`config.mk`:
```
export PLATFORM = asap7
export DESIGN_NAME = qnet_rx_deframer
export DESIGN_NICKNAME = d
export VERILOG_FILES = /design/src/rtl/qnet_pkg.sv /design/src/rtl/qnet_rx_fifo2.sv /design/src/rtl/qnet_rx_deframer.sv
export SDC_FILE = /design/constraint.sdc
export NUM_CORES = 1
export LEC_CHECK = 0
export ABC_AREA = 0
export BUFFER_PORTS_ARGS = -buffer_cell BUFx2_ASAP7_75t_R
export CORE_UTILIZATION = 39
export CORNER = TC
export CTS_CLUSTER_DIAMETER = 30
export CTS_CLUSTER_SIZE = 12
export DETAILED_ROUTE_END_ITERATION = 12
export SLEW_MARGIN = 20
export SYNTH_ARGS = -nofsm -noshare
export SYNTH_HDL_FRONTEND = slang
export SYNTH_SLANG_ARGS = --single-unit
```
`constraint.sdc`:
```
# times in ps, capacitances in fF
create_clock -name t_clk_i -period 640 [get_ports t_clk_i]
set_input_delay 128 -clock t_clk_i [delete_from_list [all_inputs] [get_ports t_clk_i]]
set_output_delay 128 -clock t_clk_i [all_outputs]
set_load 1 [all_outputs]
```
`src/rtl/qnet_pkg.sv`:
```
// Shared QNET types: header layout, RX deframer state and buffered command record.
package qnet_pkg;

  localparam logic [9:0] BCAST_ID_DEF = 10'h3FF;

  localparam int unsigned HDR_OP_LSB    = 59;
  localparam int unsigned HDR_FLAGS_LSB = 55;
  localparam int unsigned HDR_DST_MSB   = 54;
  localparam int unsigned HDR_DST_LSB   = 45;
  localparam int unsigned HDR_SRC_LSB   = 35;

  typedef struct packed {
    logic [4:0]  op;
    logic [3:0]  flags;
    logic [9:0]  dst;
    logic [9:0]  src;
    logic [34:0] rsvd;
  } TYPE_QNET_HDR;

  typedef enum logic [1:0] {IDLE, DATA, DROP} TYPE_RX_ST;

  // data[0] is the upper word of the data beat, so {data} equals the beat itself.
  typedef struct packed {
    logic [63:0]       header;
    logic [0:1][31:0]  data;
    logic [31:0]       tstamp;
  } TYPE_RX_CMD;

  localparam int unsigned RX_CMD_W = $bits(TYPE_RX_CMD);

endpackage

```
`src/rtl/qnet_rx_fifo2.sv`:
```
// Two-entry command FIFO; head is presented combinationally from storage registers.
module qnet_rx_fifo2
  import qnet_pkg::*;
(
  input  logic                t_clk_i,
  input  logic                t_rst_ni,
  input  logic                push_i,
  input  logic [RX_CMD_W-1:0] wdata_i,
  input  logic                pop_i,
  output logic [RX_CMD_W-1:0] rdata_o,
  output logic                full_o,
  output logic                empty_o
);

  logic [RX_CMD_W-1:0] mem_q [2];
  logic                wr_ptr_q;
  logic                rd_ptr_q;
  logic [1:0]          cnt_q;
  logic                do_push;
  logic                do_pop;

  assign empty_o = (cnt_q == 2'd0);
  assign full_o  = (cnt_q == 2'd2);
  assign do_pop  = pop_i && !empty_o;
  // A pop frees the slot the same cycle, so push into a full FIFO succeeds then.
  assign do_push = push_i && (!full_o || do_pop);
  assign rdata_o = mem_q[rd_ptr_q];

  always_ff @(posedge t_clk_i or negedge t_rst_ni) begin
    if (!t_rst_ni) begin
      for (int i = 0; i < 2; i++) mem_q[i] <= '0;
      wr_ptr_q <= 1'b0;
      rd_ptr_q <= 1'b0;
      cnt_q    <= 2'd0;
    end else begin
      if (do_push) begin
        mem_q[wr_ptr_q] <= wdata_i;
        wr_ptr_q        <= ~wr_ptr_q;
      end
      if (do_pop) rd_ptr_q <= ~rd_ptr_q;
      cnt_q <= cnt_q + {1'b0, do_push} - {1'b0, do_pop};
    end
  end

endmodule

```
`src/rtl/qnet_rx_deframer.sv`:
```
// QNET channel-A RX deframer: 2-beat packet assembly, destination filter, 2-deep command buffer.
// Optional QNET_RX_STATS_EN adds saturating packet/forward/error counters.
module qnet_rx_deframer
  import qnet_pkg::*;
#(
  parameter logic [9:0] BCAST_ID = BCAST_ID_DEF,
  parameter bit         FWD_EN   = 1'b1
) (
  input  logic        t_clk_i,
  input  logic        t_rst_ni,
  input  logic [9:0]  id_i,
  input  logic [47:0] t_time_abs,
  input  logic        rx_tvalid_i,
  input  logic [63:0] rx_tdata_i,
  input  logic        rx_tlast_i,
  output logic        cmd_req_o,
  input  logic        cmd_ack_i,
  output logic [63:0] cmd_header_o,
  output logic [63:0] cmd_data_o,
  output logic [31:0] cmd_time_o,
  output logic        fwd_req_o,
  output logic [63:0] fwd_header_o,
  output logic [63:0] fwd_data_o,
  output logic [2:0]  err_o,
  input  logic        err_clr_i
`ifdef QNET_RX_STATS_EN
  ,
  output logic [15:0] pkt_cnt_o,
  output logic [15:0] fwd_cnt_o,
  output logic [7:0]  err_cnt_o
`endif
);

  TYPE_RX_ST   state_q;
  logic [63:0] hdr_q;
  logic [63:0] data_q;
  logic [31:0] time_q;
  logic        push_q;
  logic        fwd_req_q;
  logic [2:0]  err_q;
  logic [2:0]  err_set;
  logic [9:0]  dst;
  logic        is_own;
  logic        is_bcast;
  logic        fwd_hit;
  logic        fifo_full;
  logic        fifo_empty;
  logic        unused_time;
  TYPE_RX_CMD  push_cmd;
  TYPE_RX_CMD  head_cmd;

  assign unused_time = ^t_time_abs[47:32];
  assign dst      = hdr_q[HDR_DST_MSB:HDR_DST_LSB];
  assign is_own   = (dst == id_i);
  assign is_bcast = (dst == BCAST_ID);
  assign fwd_hit  = FWD_EN && (is_bcast || !is_own);

  always_ff @(posedge t_clk_i or negedge t_rst_ni) begin
    if (!t_rst_ni) begin
      state_q   <= IDLE;
      hdr_q     <= '0;
      data_q    <= '0;
      time_q    <= '0;
      push_q    <= 1'b0;
      fwd_req_q <= 1'b0;
    end else begin
      push_q    <= 1'b0;
      fwd_req_q <= 1'b0;
      if (rx_tvalid_i) begin
        unique case (state_q)
          IDLE: begin
            if (!rx_tlast_i) begin
              hdr_q   <= rx_tdata_i;
              time_q  <= t_time_abs[31:0];
              state_q <= DATA;
            end
          end
          DATA: begin
            if (rx_tlast_i) begin
              data_q    <= rx_tdata_i;
              push_q    <= is_own || is_bcast;
              fwd_req_q <= fwd_hit;
              state_q   <= IDLE;
            end else begin
              state_q <= DROP;
            end
          end
          DROP: if (rx_tlast_i) state_q <= IDLE;
          default: state_q <= IDLE;
        endcase
      end
    end
  end

  // hdr_q/data_q still hold the completed packet in the cycle push_q/fwd_req_q are high.
  assign push_cmd.header = hdr_q;
  assign push_cmd.data   = data_q;
  assign push_cmd.tstamp = time_q;

  qnet_rx_fifo2 u_fifo (
    .t_clk_i  (t_clk_i),
    .t_rst_ni (t_rst_ni),
    .push_i   (push_q),
    .wdata_i  (push_cmd),
    .pop_i    (cmd_ack_i),
    .rdata_o  (head_cmd),
    .full_o   (fifo_full),
    .empty_o  (fifo_empty)
  );

  assign cmd_req_o    = !fifo_empty;
  assign cmd_header_o = head_cmd.header;
  assign cmd_data_o   = head_cmd.data;
  assign cmd_time_o   = head_cmd.tstamp;
  assign fwd_req_o    = fwd_req_q;
  assign fwd_header_o = hdr_q;
  assign fwd_data_o   = data_q;

  assign err_set[0] = rx_tvalid_i && (state_q == IDLE) && rx_tlast_i;
  assign err_set[1] = rx_tvalid_i && (state_q == DATA) && !rx_tlast_i;
  assign err_set[2] = push_q && fifo_full && !cmd_ack_i;

  always_ff @(posedge t_clk_i or negedge t_rst_ni) begin
    if (!t_rst_ni) begin
      err_q <= 3'b000;
    end else begin
      err_q <= (err_clr_i ? 3'b000 : err_q) | err_set;
    end
  end

  assign err_o = err_q;

`ifdef QNET_RX_STATS_EN
  logic [15:0] pkt_cnt_q;
  logic [15:0] fwd_cnt_q;
  logic [7:0]  err_cnt_q;
  logic        pkt_ok;

  assign pkt_ok = push_q && (!fifo_full || cmd_ack_i);

  always_ff @(posedge t_clk_i or negedge t_rst_ni) begin
    if (!t_rst_ni) begin
      pkt_cnt_q <= '0;
      fwd_cnt_q <= '0;
      err_cnt_q <= '0;
    end else if (err_clr_i) begin
      pkt_cnt_q <= '0;
      fwd_cnt_q <= '0;
      err_cnt_q <= '0;
    end else begin
      if (pkt_ok && (pkt_cnt_q != 16'hFFFF)) pkt_cnt_q <= pkt_cnt_q + 16'd1;
      if (fwd_req_q && (fwd_cnt_q != 16'hFFFF)) fwd_cnt_q <= fwd_cnt_q + 16'd1;
      if ((|err_set) && (err_cnt_q != 8'hFF)) err_cnt_q <= err_cnt_q + 8'd1;
    end
  end

  assign pkt_cnt_o = pkt_cnt_q;
  assign fwd_cnt_o = fwd_cnt_q;
  assign err_cnt_o = err_cnt_q;
`endif

endmodule

```
# Word level (Yosys, flattened, before mapping)
# Cells that the tools add are included.
dict set report op_classes {
  order_cmp 3
  n_addsub 2
  multipliers 0
  n_shift 0
  reduce_logical 22
  n_eq_ne 7
  div_mod_pow 0
  mux 17
  n_bitwise 6
}
# operator count
set ops {}
lappend ops {{$mux W160} 4}
lappend ops {{$bwmux W320} 1}
lappend ops {{$demux W160 S1} 1}
lappend ops {{$eq A10 B10 Y1} 1}
lappend ops {{$eq A10 B10 Y1 const B} 1}
lappend ops {{$logic_and A1 B1 Y1} 9}
lappend ops {{$reduce_and A3 Y1} 3}
lappend ops {{$mux W1} 6}
lappend ops {{$mux W2} 3}
lappend ops {{$pmux W2 S3} 1}
lappend ops {{$logic_not A1 Y1} 5}
lappend ops {{$eq A2 B2 Y1 const B} 2}
lappend ops {{$ge A2 B2 Y1 const B} 2}
lappend ops {{$logic_not A2 Y1} 2}
lappend ops {{$ne A2 B2 Y1 const B} 2}
lappend ops {{$not A1 Y2} 2}
lappend ops {{$logic_or A1 B1 Y1} 3}
lappend ops {{$mux W3} 1}
lappend ops {{$not A1 Y1} 3}
lappend ops {{$or A3 B3 Y3} 1}
lappend ops {{$add A2 B1 Y2} 1}
lappend ops {{$eq A2 B1 Y1 const B} 1}
lappend ops {{$lt A2 B1 Y1 const B} 1}
lappend ops {{$sub A2 B1 Y2} 1}
dict set report totals {
  elab_cells 69
  mem_bits_ro 0
  in_bits 128
  ramBits 0
  latchBits 0
  mem_count 0
  regBits 491
}

# Logic depth before layout (Yosys ltp)
# Gate-level depths: netlist of run 1.
dict set report depth {
  word_depth 7
  mapped_depth 8
  depth_no_buf 4
}

# Hierarchy
# A second synthesis of run 1 with hierarchy kept.
dict set report hier_totals {
  hier_cells 2317
  hier_area_um2 340.793
}
# mod instances seq_area_each_um2 cells_per_inst area_each_um2
set by_module_without_submodules {}
lappend by_module_without_submodules {qnet_rx_fifo2 1 122.822 1592 233.382}
lappend by_module_without_submodules {qnet_rx_deframer 1 63.306 725 107.411}

# Least setup slack after synthesis of run 1
# No wires, ideal clock.
dict set report synth_timing {
  path_type {register to output}
  from {register u_fifo.rd_ptr_q}
  to {output port cmd_data_o[35]}
  arrival_ps 188.6
  stages_incl_launch_ff 6
  t_required_ps 512.0
  slack_ps 323.4
  n_path_buf 3
  cell_sequence {DFFASRHQNx1 > BUFx2 > BUFx2 > BUFx2 > NAND2x1 > OA21x2}
}
dict set report synth_via {
  elab_chain_cells 4
}
# item line_no
set synth_rtl {}
lappend synth_rtl {{start, declared} qnet_rx_fifo2.sv:17} ;# logic rd_ptr_q;
lappend synth_rtl {{start signal, assigned} qnet_rx_fifo2.sv:40} ;# if (do_pop) rd_ptr_q <= ~rd_ptr_q;
lappend synth_rtl {{$not A1 Y2 (implied by the code)} qnet_rx_fifo2.sv:27} ;# assign rdata_o = mem_q[rd_ptr_q];
lappend synth_rtl {{$mux W160 (implied by the code) (3 in series)} qnet_rx_fifo2.sv:27}
lappend synth_rtl {{end, declared} qnet_rx_deframer.sv:19} ;# output logic [63:0] cmd_data_o,
# Every way passes these cells. The select of a mux whose other input is x is not followed.

# Worst setup path after layout of run 1
dict set report layout_timing {
  from {register u_fifo.rd_ptr_q}
  to {output port cmd_time_o[12]}
}
dict set report layout_via {
  elab_chain_cells 4
}
# item line_no
set layout_rtl {}
lappend layout_rtl {{$not A1 Y2 (implied by the code)} qnet_rx_fifo2.sv:27}
lappend layout_rtl {{$mux W160 (implied by the code) (3 in series)} qnet_rx_fifo2.sv:27}
lappend layout_rtl {{end, declared} qnet_rx_deframer.sv:20} ;# output logic [31:0] cmd_time_o,
# Every way passes these cells. The select of a mux whose other input is x is not followed.

==> flow_metrics.py, run 1 <==
metrics = {
    "global_routing": {
        "grt.total_usage": 0.105,
        "grt_max_degree": 187,
        "grt_overflow": 0,
        "first_global_vias": 23000,
        "grt_pass1_wl_mm": 13.4,
    },
    "cts": {
        "path_clk_slew_ps": 12,
        "cts_hold_buffers": 0,
        "root_buffer": "BUFx8",
        "post-cts-setup-buffers": 0,
        "cts_made_buffers": 46,
        "cts_resized": 0,
        "worst_skew_pair.late_latency_ps": 99,
        "cts_tree": "done",
        "h-tree-depth": 2,
        "clock_tree.buffer_depth": 3,
        "cts.sinks": 491,
    },
    "timing": {
        "rsz0062_at_grt": "false",
        "final-setup-viol-count": 0,
        "fmax_mhz": 1890,
        "layout_min_cycle_time_ps": 529,
        "relSlewSlack": 0.209,
        "worst_slew_pin_slew_ps": 253,
        "hold_viol": 0,
        "fin_tns_setup_ps": 0,
        "skew_ps": 11.7,
        "min_period_over_period": 0.827,
        "report.final.slew_viol_count": 0,
    },
    "cells_and_area": {
        "layout.nets": 3230,
        "syn2layout_area_growth_pct": 19.3,
        "drive_gt1_frac": 0.291,
        "final_util": 0.467,
        "diodes": 0,
    },
    "floorplanning": {
        "io_pins": 421,
        "start_util": 0.392,
        "rows": 110,
        "die-area_mm2": 0.00101,
        "die_x_um": 31.8,
        "die_y_um": 31.8,
        "core_area_um2": 884,
    },
    "synthesis": {
        "netlist_top_cells_area": "DFFASRHQNx1 (54%), AOI21x1 (11%), OA21x2 (9.6%)",
        "synth-main-ff-cell": "DFFASRHQNx1",
        "yosys.area.top_type_share": 0.538,
        "synthDistinctLibCells": 30,
        "synth_top_cell_by_area": "DFFASRHQNx1",
        "synth-seq-area-share": 0.538,
        "syn_area_per_cell_um2": 0.150,
        "syn_area_um2": 346,
        "synthArstFlopShare": 1.00,
        "postSynthCellCount": 2307,
        "synth_warnings": 1,
        "ys_ff_latch": 491,
    },
    "worst_setup_path": {
        "critPathRequiredTime_ps": 512,
        "crit_path_max_fanout": 74,
        "arrival_ps": 401,
        "worstSetupPathType": "reg2out",
        "cp-end-kind": "output pin",
        "critPathLaunchType": "register",
    },
    "routing": {
        "avgViaCountPerCell": 7.29,
        "route.detailed.wl_per_inst_um": 2.66,
        "wl_m3_mm": 4.43,
        "routed_wl_mm": 9.00,
        "wl_m4_um": 982,
        "first_pass_iters": 4,
        "drtIter0Drc": 507,
        "num_vias": 24600,
        "drtAntennaViolNets": 0,
        "drt-m2-wl_mm": 3.22,
        "drc": 0,
    },
    "power": {
        "cellLeakagePower_nw": 358,
        "ir_drop_mv": 2.15,
        "pwr-share-comb": 0.209,
        "p_int_mw": 1.67,
        "swShare": 0.314,
        "pwr-share-seq": 0.449,
        "p_switching_mw": 0.767,
        "p_clk_frac": 0.342,
        "powerDensity_mw_per_mm2": 5910,
    },
    "place": {
        "numPortBuffers": 404,
        "routabilityCongestion": 0.567,
        "hpwl_mm": 5.67,
    },
    "outcome": {
        "status": "complete, no violations",
    },
    "worst_hold_path": {
        "hold_path.class": "in2async",
    },
    "flow_run": {
        "maxCapViolCount": 0,
    },
}
critical path, cell delays in order, from the launching register on:
cell,delay [ps]
DFFASRHQNx1,88
BUFx10,47
BUFx24,43
NAND2x1,35
OA21x2,26
BUFx2,19
registers in the layout, summed over array words and instances (netlist names):
signal           cells
fwd_req_o            1
err_o                3
time_q              32
state_q              2
u_fifo.mem_q       320
u_fifo.wr_ptr_q      1
fwd_data_o          64
fwd_header_o        64
push_q               1
u_fifo.rd_ptr_q      1
u_fifo.cnt_q         2
synthesized netlist by cell type, types with 2 or more instances:
| master | count |
|---|---|
| AND2x2 | 61 |
| AND3x1 | 225 |
| AND4x1 | 2 |
| AO21x1 | 158 |
| AO221x1 | 2 |
| AOI21x1 | 321 |
| BUFx2 | 152 |
| BUFx3 | 12 |
| BUFx4f | 17 |
| BUFx6f | 4 |
| DFFASRHQNx1 | 491 |
| INVx1 | 300 |
| NAND2x1 | 164 |
| NOR2x1 | 33 |
| OA211x2 | 2 |
| OA21x2 | 327 |
| OAI21x1 | 4 |
| OR2x2 | 5 |
| OR3x1 | 4 |
| OR4x1 | 4 |
| XNOR2x2 | 10 |
layout make-up:
class	count	area, um2
fillers	4417	471
multi-input cells	1329	132
inverters	301	13.2
tie cells	491	21.5
flip-flops and latches	491	186
repair buffers	442	36.8
clock buffers	50	15.1
well taps	276	8.05
path summary, 6_finish.rpt:
kind                                        startpoint                            to  slack [ps]  cells past startpoint
setup reg to reg           u_fifo.wr_ptr_q$_DFFE_PN0P_   u_fifo.mem_q[5]$_DFFE_PN0P_         118                      6
min in group t_clk_i                         err_clr_i            err_o[1]$_DFF_PN0_          44                      2
max in group asynchronous                     t_rst_ni  fwd_header_o[35]$_DFFE_PN0P_         423                      2
hold reg to reg             fwd_data_o[59]$_DFFE_PN0P_  u_fifo.mem_q[91]$_DFFE_PN0P_          54                      1
hold / removal                                t_rst_ni   u_fifo.mem_q[6]$_DFFE_PN0P_          42                      1
setup / recovery           u_fifo.rd_ptr_q$_DFFE_PN0P_                cmd_time_o[12]         111                      5
kinds of logic after synthesis:
family          synth area share
compound gates             0.249
xor+xnor                 0.00463
buf+inv                   0.0805
flops                      0.538
other cells             0.000126
simple gates               0.128
power by group through the flow:
| stage | Combinational [mW] | Clock, mW | Sequential, mW |
|---|---|---|---|
| 3_5_place_dp | 0.501 | 0 | 1.11 |
| 2_1_floorplan | 0.324 | 0 | 1.08 |
| 4_1_cts | 0.505 | 0.845 | 1.09 |
| 5_1_grt | 0.539 | 0.873 | 1.10 |
| 3_3_place_gp | 0.500 | 0 | 1.11 |
| 6_report | 0.509 | 0.835 | 1.10 |
metal layers:
layer,vias to the layer above,global-route usage,part of all wire
M1,8604,-,-
M2,14200,0.242,0.36
M3,1554,0.217,0.49
M4,299,0.0310,0.11
M5,2,0.0250,0.041
M6,0,0,0
M7,-,0,0
layout by cell type (no fill, tap or decap), drive strengths merged, types with 2 or more instances in the layout:
cell	n
TIEHI	491
OR4	4
AOI21	321
AO21	158
AND2	61
XNOR2	10
AO221	2
NOR2	34
INV	301
BUF	492
OAI21	4
AND4	2
OA21	327
AND3	225
NAND2	165
OA211	2
DFFASRHQN	491
OR2	5
OR3	4
per-stage QoR:
stage | hold slack, ps | instances | worst slack, ps | cell area (um2) | total power, mW
2_1_floorplan | 54.9 | 2797 | 323 | 368 | 1.41
3_3_place_gp | 57.1 | 3323 | 231 | 395 | 1.61
3_5_place_dp | 57.1 | 3323 | 225 | 395 | 1.61
4_1_cts | 37.5 | 3373 | 128 | 410 | 2.44
5_1_grt | 35.9 | 3380 | 93.3 | 413 | 2.52
6_report | 41.9 | 3380 | 111 | 413 | 2.44
Note: power is estimated with default switching activity, not from simulation.
==> run 2, diff against run 1 <==
- ABC_AREA: 0 -> 1
- clock period: 640 -> 450 ps (I/O delays scaled with it)
==> run 2 against run 1 <==
  * Hold slack got worse by 29 ps
  * Worst setup slack lost 96 ps
  * Sequential share of layout area fell by 1.0 points
  * Combinational power grew 150%
  * Largest power group unchanged
==> flow_metrics.py, run 2 <==
metrics = {
    "outcome": {
        "status": "complete, no violations",
    },
    "cts": {
        "path_clk_slew_ps": 12,
        "clock_tree.buffer_depth": 3,
        "cts_made_buffers": 46,
        "root_buffer": "BUFx8",
        "h-tree-depth": 2,
        "cts_tree": "done",
        "worst_skew_pair.late_latency_ps": 103,
        "cts.sinks": 491,
    },
    "cells_and_area": {
        "drive_gt1_frac": 0.329,
        "largest_reg_flops": 320,
        "syn2layout_area_growth_pct": 18.3,
        "most-common-layout-cells": "DFFASRHQNx1 (491), TIEHIx1 (491), BUFx2 (398)",
        "final_util": 0.467,
        "final_cells": 3289,
        "diodes": 0,
        "largest-register": "u_fifo.mem_q",
        "layout.nets": 3137,
    },
    "routing": {
        "drtAntennaViolNets": 0,
        "drc": 0,
        "routed_wl_mm": 8.95,
        "num_vias": 23700,
        "first_pass_iters": 4,
        "avgViaCountPerCell": 7.20,
        "route.detailed.wl_per_inst_um": 2.72,
        "drtIter0Drc": 476,
    },
    "worst_setup_path": {
        "arrival_ps": 346,
        "cp-end-kind": "output pin",
        "crit_buf_inv": 3,
        "max_stage_delay_ps": 84,
        "worst_path_max_delay_cell": "DFFASRHQNx1",
        "crit_family": "buffers and inverters",
        "crit_path_max_fanout": 40,
        "cp_cell_sequence": "BUFx3 -> BUFx10 -> AND2x2 -> AOI21x1 -> BUFx2",
        "worstSetupPathType": "reg2out",
        "critPathRequiredTime_ps": 360,
        "critPathLaunchType": "register",
    },
    "timing": {
        "fin_tns_setup_ps": 0,
        "relSlewSlack": 0.188,
        "worst_slack_ps": 14.3,
        "rsz0062_at_grt": "true",
        "skew_ps": 14.4,
        "worst_slew_pin_slew_ps": 260,
        "layout_min_cycle_time_ps": 436,
        "min_period_over_period": 0.968,
        "hold_viol": 0,
        "report.final.slew_viol_count": 0,
        "fmax_mhz": 2300,
        "final-setup-viol-count": 0,
    },
    "global_routing": {
        "first_global_vias": 21900,
        "grt.total_usage": 0.102,
        "grt_max_degree": 162,
        "m3_usage": 0.196,
        "grt-busiest-layer": "M2",
        "grt_use_m4": 0.0392,
        "grt_pass1_wl_mm": 13.3,
        "grt_overflow": 0,
        "gr-usage-m2": 0.238,
    },
    "floorplanning": {
        "rows": 111,
        "die-area_mm2": 0.00104,
        "io_pins": 421,
        "core_area_um2": 905,
        "start_util": 0.395,
        "die_y_um": 32.3,
        "die_x_um": 32.3,
    },
    "synthesis": {
        "synthArstFlopShare": 1.00,
        "syn_area_per_cell_um2": 0.165,
        "synth-main-ff-cell": "DFFASRHQNx1",
        "synth_warnings": 1,
        "syn_area_um2": 357,
        "netlist_top_cells_area": "DFFASRHQNx1 (52%), OAI21x1 (10%), NAND2x1 (6.2%)",
        "yosys.area.top_type_share": 0.521,
        "synth_top_cell_by_area": "DFFASRHQNx1",
        "ys_ff_latch": 491,
        "postSynthCellCount": 2163,
        "yosysMostFrequentCell": "DFFASRHQNx1",
        "synth-seq-area-share": 0.521,
        "synth_common_cells": "DFFASRHQNx1 (491), OAI21x1 (320), NAND2x1 (253), AOI21x1 (163), AND2x2 (161)",
        "synthDistinctLibCells": 26,
    },
    "flow_run": {
        "maxCapViolCount": 0,
    },
    "place": {
        "place_ws_ps": 90.0,
        "routabilityCongestion": 0.561,
        "numPortBuffers": 404,
        "dp_cells": 3231,
        "hpwl_mm": 6.24,
    },
    "power": {
        "ir_drop_mv": 4.21,
        "powerDensity_mw_per_mm2": 9420,
        "p_total_mw": 3.97,
        "cellLeakagePower_nw": 353,
    },
    "worst_hold_path": {
        "hold_path.class": "in2reg",
    },
}
==> run 2: power breakdown <==
group,total (mW),internal (mW),switching [mW]
clock network,1.19,0.686,0.503
registers,1.53,1.39,0.132
logic,1.26,0.449,0.810
total,3.97,2.53,1.44
==> run 2: path summary, 6_finish.rpt <==
path | endpoint | startpoint | cells after the start | slack (ps)
hold reg to reg | u_fifo.mem_q[181]$_DFFE_PN0P_ | u_fifo.mem_q[181]$_DFFE_PN0P_ | 1 | 55
setup reg to reg | u_fifo.mem_q[62]$_DFFE_PN0P_ | u_fifo.cnt_q[0]$_DFF_PN0_ | 8 | 97
min in group asynchronous | u_fifo.mem_q[46]$_DFFE_PN0P_ | t_rst_ni | 2 | 13
hold / removal | fwd_data_o[6]$_DFFE_PN0P_ | rx_tdata_i[6] | 2 | 12
max in group asynchronous | time_q[26]$_DFFE_PN0P_ | t_rst_ni | 3 | 263
setup / recovery | cmd_header_o[12] | u_fifo.rd_ptr_q$_DFFE_PN0P_ | 5 | 14
==> run 2: worst register-to-register path: stages (launching register included) <==
cell	delay [ps]
DFFASRHQNx1	71
INVx2	22
NOR2x2	16
NAND2x2	18
NAND2x2	16
NOR2x2	26
BUFx6f	42
NAND2x2	96
OAI21x1	13
==> run 2: metrics by stage <==
step                hold WS, ps  cell area (um2)
finish                     12.4              422
floorplan                  53.5              378
CTS                        2.23              419
global placement           54.9              404
global route               3.25              422
detailed placement         55.5              404
==> run 2: per-layer routing <==
| metal | up-vias | routed length (um) |
|---|---|---|
| M1 | 8130 | - |
| M2 | 13800 | 3270 |
| M3 | 1431 | 4180 |
| M4 | 301 | 1050 |
| M5 | 2 | 448 |
| M6 | 0 | 0 |
| M7 | - | 0 |
==> run 2: cells by family after synthesis <==
| logic type | count (synthesis) | share of synthesized area |
|---|---|---|
| AOI/OAI and AO/OA | 649 | 0.201 |
| and+or+nand+nor | 675 | 0.190 |
| DFF | 491 | 0.521 |
| buffers and inverters | 327 | 0.0775 |
| xor gates and xnor gates | 20 | 0.00899 |
| other | 1 | 0.000123 |
==> run 2: layout make-up <==
| cell class | count | area (um2) |
|---|---|---|
| repair buffers | 458 | 37.2 |
| fillers | 4447 | 483 |
| multi-input cells | 1344 | 145 |
| clock inverters | 2 | 0.991 |
| tie cells | 491 | 21.5 |
| flip-flops and latches | 491 | 186 |
| inverters | 177 | 9.14 |
| well taps | 278 | 8.11 |
| clock buffers | 48 | 14.4 |
==> run 2: repair_timing <==
item                       in CTS  in global routing
hold buffers                    0                  1
hold endpoints to repair        0                  1
pin swaps                       0                 27
cloned                          0                  3
setup endpoints to repair      10                103
gates resized for setup         1                 38
setup buffers                   0                  4
==> run 3, diff against run 2 <==
- CORE_MARGIN: not set -> 1.2
- PLACE_DENSITY_LB_ADDON: not set -> 0.1
==> run 3 against run 2 <==
  * Sequential share of layout area hardly changed
  * First-iteration DRC count is 29% lower
  * Via count is 0.76% lower
  * Clock-buffer cell count is 2 higher
  * Combinational power hardly changed
  * Maximum frequency is 1.4% higher
  * Non-clock buffer count is 8 higher
  * Final cell count is 0.24% higher
  * Hold slack worse by 1.7 ps
  * Clock skew is 5.3 ps lower
==> flow_metrics.py, run 3 (synthesis gave the netlist of run 2 again) <==
metrics = {
    "routing": {
        "wl_m3_mm": 4.10,
        "routed_wl_mm": 9.05,
        "highest-signal-layer": "M5",
        "drc": 0,
        "drt-m2-wl_mm": 3.57,
        "first_pass_iters": 4,
        "route.detailed.wl_per_inst_um": 2.74,
        "drtIter0Drc": 340,
        "wl_m4_um": 967,
        "drtAntennaViolNets": 0,
        "avgViaCountPerCell": 7.13,
        "num_vias": 23500,
    },
    "worst_setup_path": {
        "crit_path_max_fanout": 30,
        "r2r-start": "u_fifo.cnt_q[0]$_DFF_PN0_",
        "r2r_end": "u_fifo.mem_q[300]$_DFFE_PN0P_",
        "worstSetupPathType": "reg2out",
        "critPathLaunchType": "register",
        "r2r_slack_ps": 97,
        "r2r_cells": 8,
        "critPathRequiredTime_ps": 360,
        "cp-end-kind": "output pin",
        "arrival_ps": 340,
    },
    "place": {
        "numPortBuffers": 404,
        "dpl_cell_area_um2": 405,
        "routabilityCongestion": 0.564,
        "hpwl_mm": 6.34,
    },
    "timing": {
        "rsz0062_at_grt": "false",
        "layout_min_cycle_time_ps": 430,
        "min_period_over_period": 0.955,
        "relSlewSlack": 0.286,
        "report.final.slew_viol_count": 0,
        "fin_tns_setup_ps": 0,
        "hold_viol": 0,
        "worst_slew_pin_slew_ps": 228,
        "final-setup-viol-count": 0,
        "skew_ps": 9.14,
        "fmax_mhz": 2330,
    },
    "power": {
        "ir_drop_mv": 6.20,
        "powerDensity_mw_per_mm2": 9410,
        "cellLeakagePower_nw": 353,
    },
    "cts": {
        "cts_made_buffers": 46,
        "cts_tree": "done",
        "root_buffer": "BUFx8",
        "worst_skew_pair.late_latency_ps": 97,
        "h-tree-depth": 2,
        "cts.sinks": 491,
        "clock_tree.buffer_depth": 3,
        "path_clk_slew_ps": 12,
    },
    "cells_and_area": {
        "largest_reg_flops": 320,
        "layout.nets": 3145,
        "most-common-layout-cells": "DFFASRHQNx1 (491), TIEHIx1 (491), BUFx2 (405)",
        "finalInstanceArea_um2": 422,
        "regArea_um2": 186,
        "diodes": 0,
        "largest-register": "u_fifo.mem_q",
        "n_fill_cell": 4548,
        "syn2layout_area_growth_pct": 18.1,
        "drive_gt1_frac": 0.331,
        "multi_input_area_um2": 143,
    },
    "floorplanning": {
        "die_y_um": 32.7,
        "die_x_um": 32.7,
        "die-area_mm2": 0.00107,
        "start_util": 0.395,
        "rows": 111,
        "core_area_um2": 905,
        "io_pins": 421,
    },
    "outcome": {
        "status": "complete, no violations",
    },
    "global_routing": {
        "grt_max_degree": 162,
        "grt_overflow": 0,
        "grt_pass1_wl_mm": 13.4,
        "first_global_vias": 21500,
        "grt.total_usage": 0.101,
    },
    "flow_run": {
        "maxCapViolCount": 0,
    },
    "worst_hold_path": {
        "hold_path.class": "in2async",
    },
}
-- run 3: cell count changes in the layout (fill, tap and decap cells not counted), sizes merged --
| cell | delta |
|---|---|
| CKINVDC | -2 |
| BUF | +10 |
-- run 3: how the worst max path moves through the flow --
stage                           startpoint                            end  slack, ps  cells past startpoint
3_5_place_dp                     cmd_ack_i  u_fifo.mem_q[133]$_DFFE_PN0P_         95                      9
6_report       u_fifo.rd_ptr_q$_DFFE_PN0P_               cmd_header_o[13]         20                      5
5_1_grt        u_fifo.rd_ptr_q$_DFFE_PN0P_               cmd_header_o[13]        0.2                      5
4_1_cts        u_fifo.rd_ptr_q$_DFFE_PN0P_                cmd_header_o[7]         11                      5
2_1_floorplan  u_fifo.rd_ptr_q$_DFFE_PN0P_                  cmd_data_o[0]        164                      5
3_3_place_gp                     cmd_ack_i  u_fifo.mem_q[133]$_DFFE_PN0P_         97                      9
-- run 3: critical path, cell delays in order (launching register included) --
cell	delay (ps)
DFFASRHQNx1	54
BUFx3	31
INVx5	38
BUFx6f	49
AOI21x1	22
BUFx2	25
-- run 3: routing by layer --
metal / vias up / track usage
M4: 291 / 0.0358
M3: 1369 / 0.189
M6: 0 / 0
M2: 13700 / 0.245
M1: 8146 / -
M5: 0 / 0.0276
M7: - / 0
-- run 3: power breakdown --
part	internal, mW	total (mW)	switching, mW	leakage (nW)
clock	0.704	1.19	0.489	23.8
sequential	1.39	1.53	0.131	95.9
combinational	0.445	1.25	0.807	233
total	2.54	3.97	1.43	353
-- run 3: cell type report --
cell class | count | area share
Timing Repair Buffer | 466 | 0.0915
Sequential cell | 491 | 0.441
Multi-Input combinational cell | 1344 | 0.340
Tie cell | 491 | 0.0509
Tap cell | 278 | 0.0192
Clock buffer | 50 | 0.0357
Inverter | 177 | 0.0217
-- run 3: through the flow --
step	hold slack (ps)	worst slack [ps]	std cells	utilization	total power, mW
floorplan	53.5	164	2653	-	2.37
global placement	55.0	96.8	3242	0.448	2.79
detailed placement	55.4	94.7	3242	0.448	2.79
CTS	7.95	11.4	3294	0.465	3.99
global route	6.32	0.249	3297	0.466	4.11
finish	10.7	20.2	3297	0.466	3.97
-- run 3: what timing repair did --
item / 4_1_cts / 5_1_grt
hold buffers: 1 / 0
endpoints found under the hold margin: 7 / 0
resized for setup: 5 / 1
gates cloned: 0 / 1
setup buffers: 1 / 0
setup endpoints to repair: 34 / 19
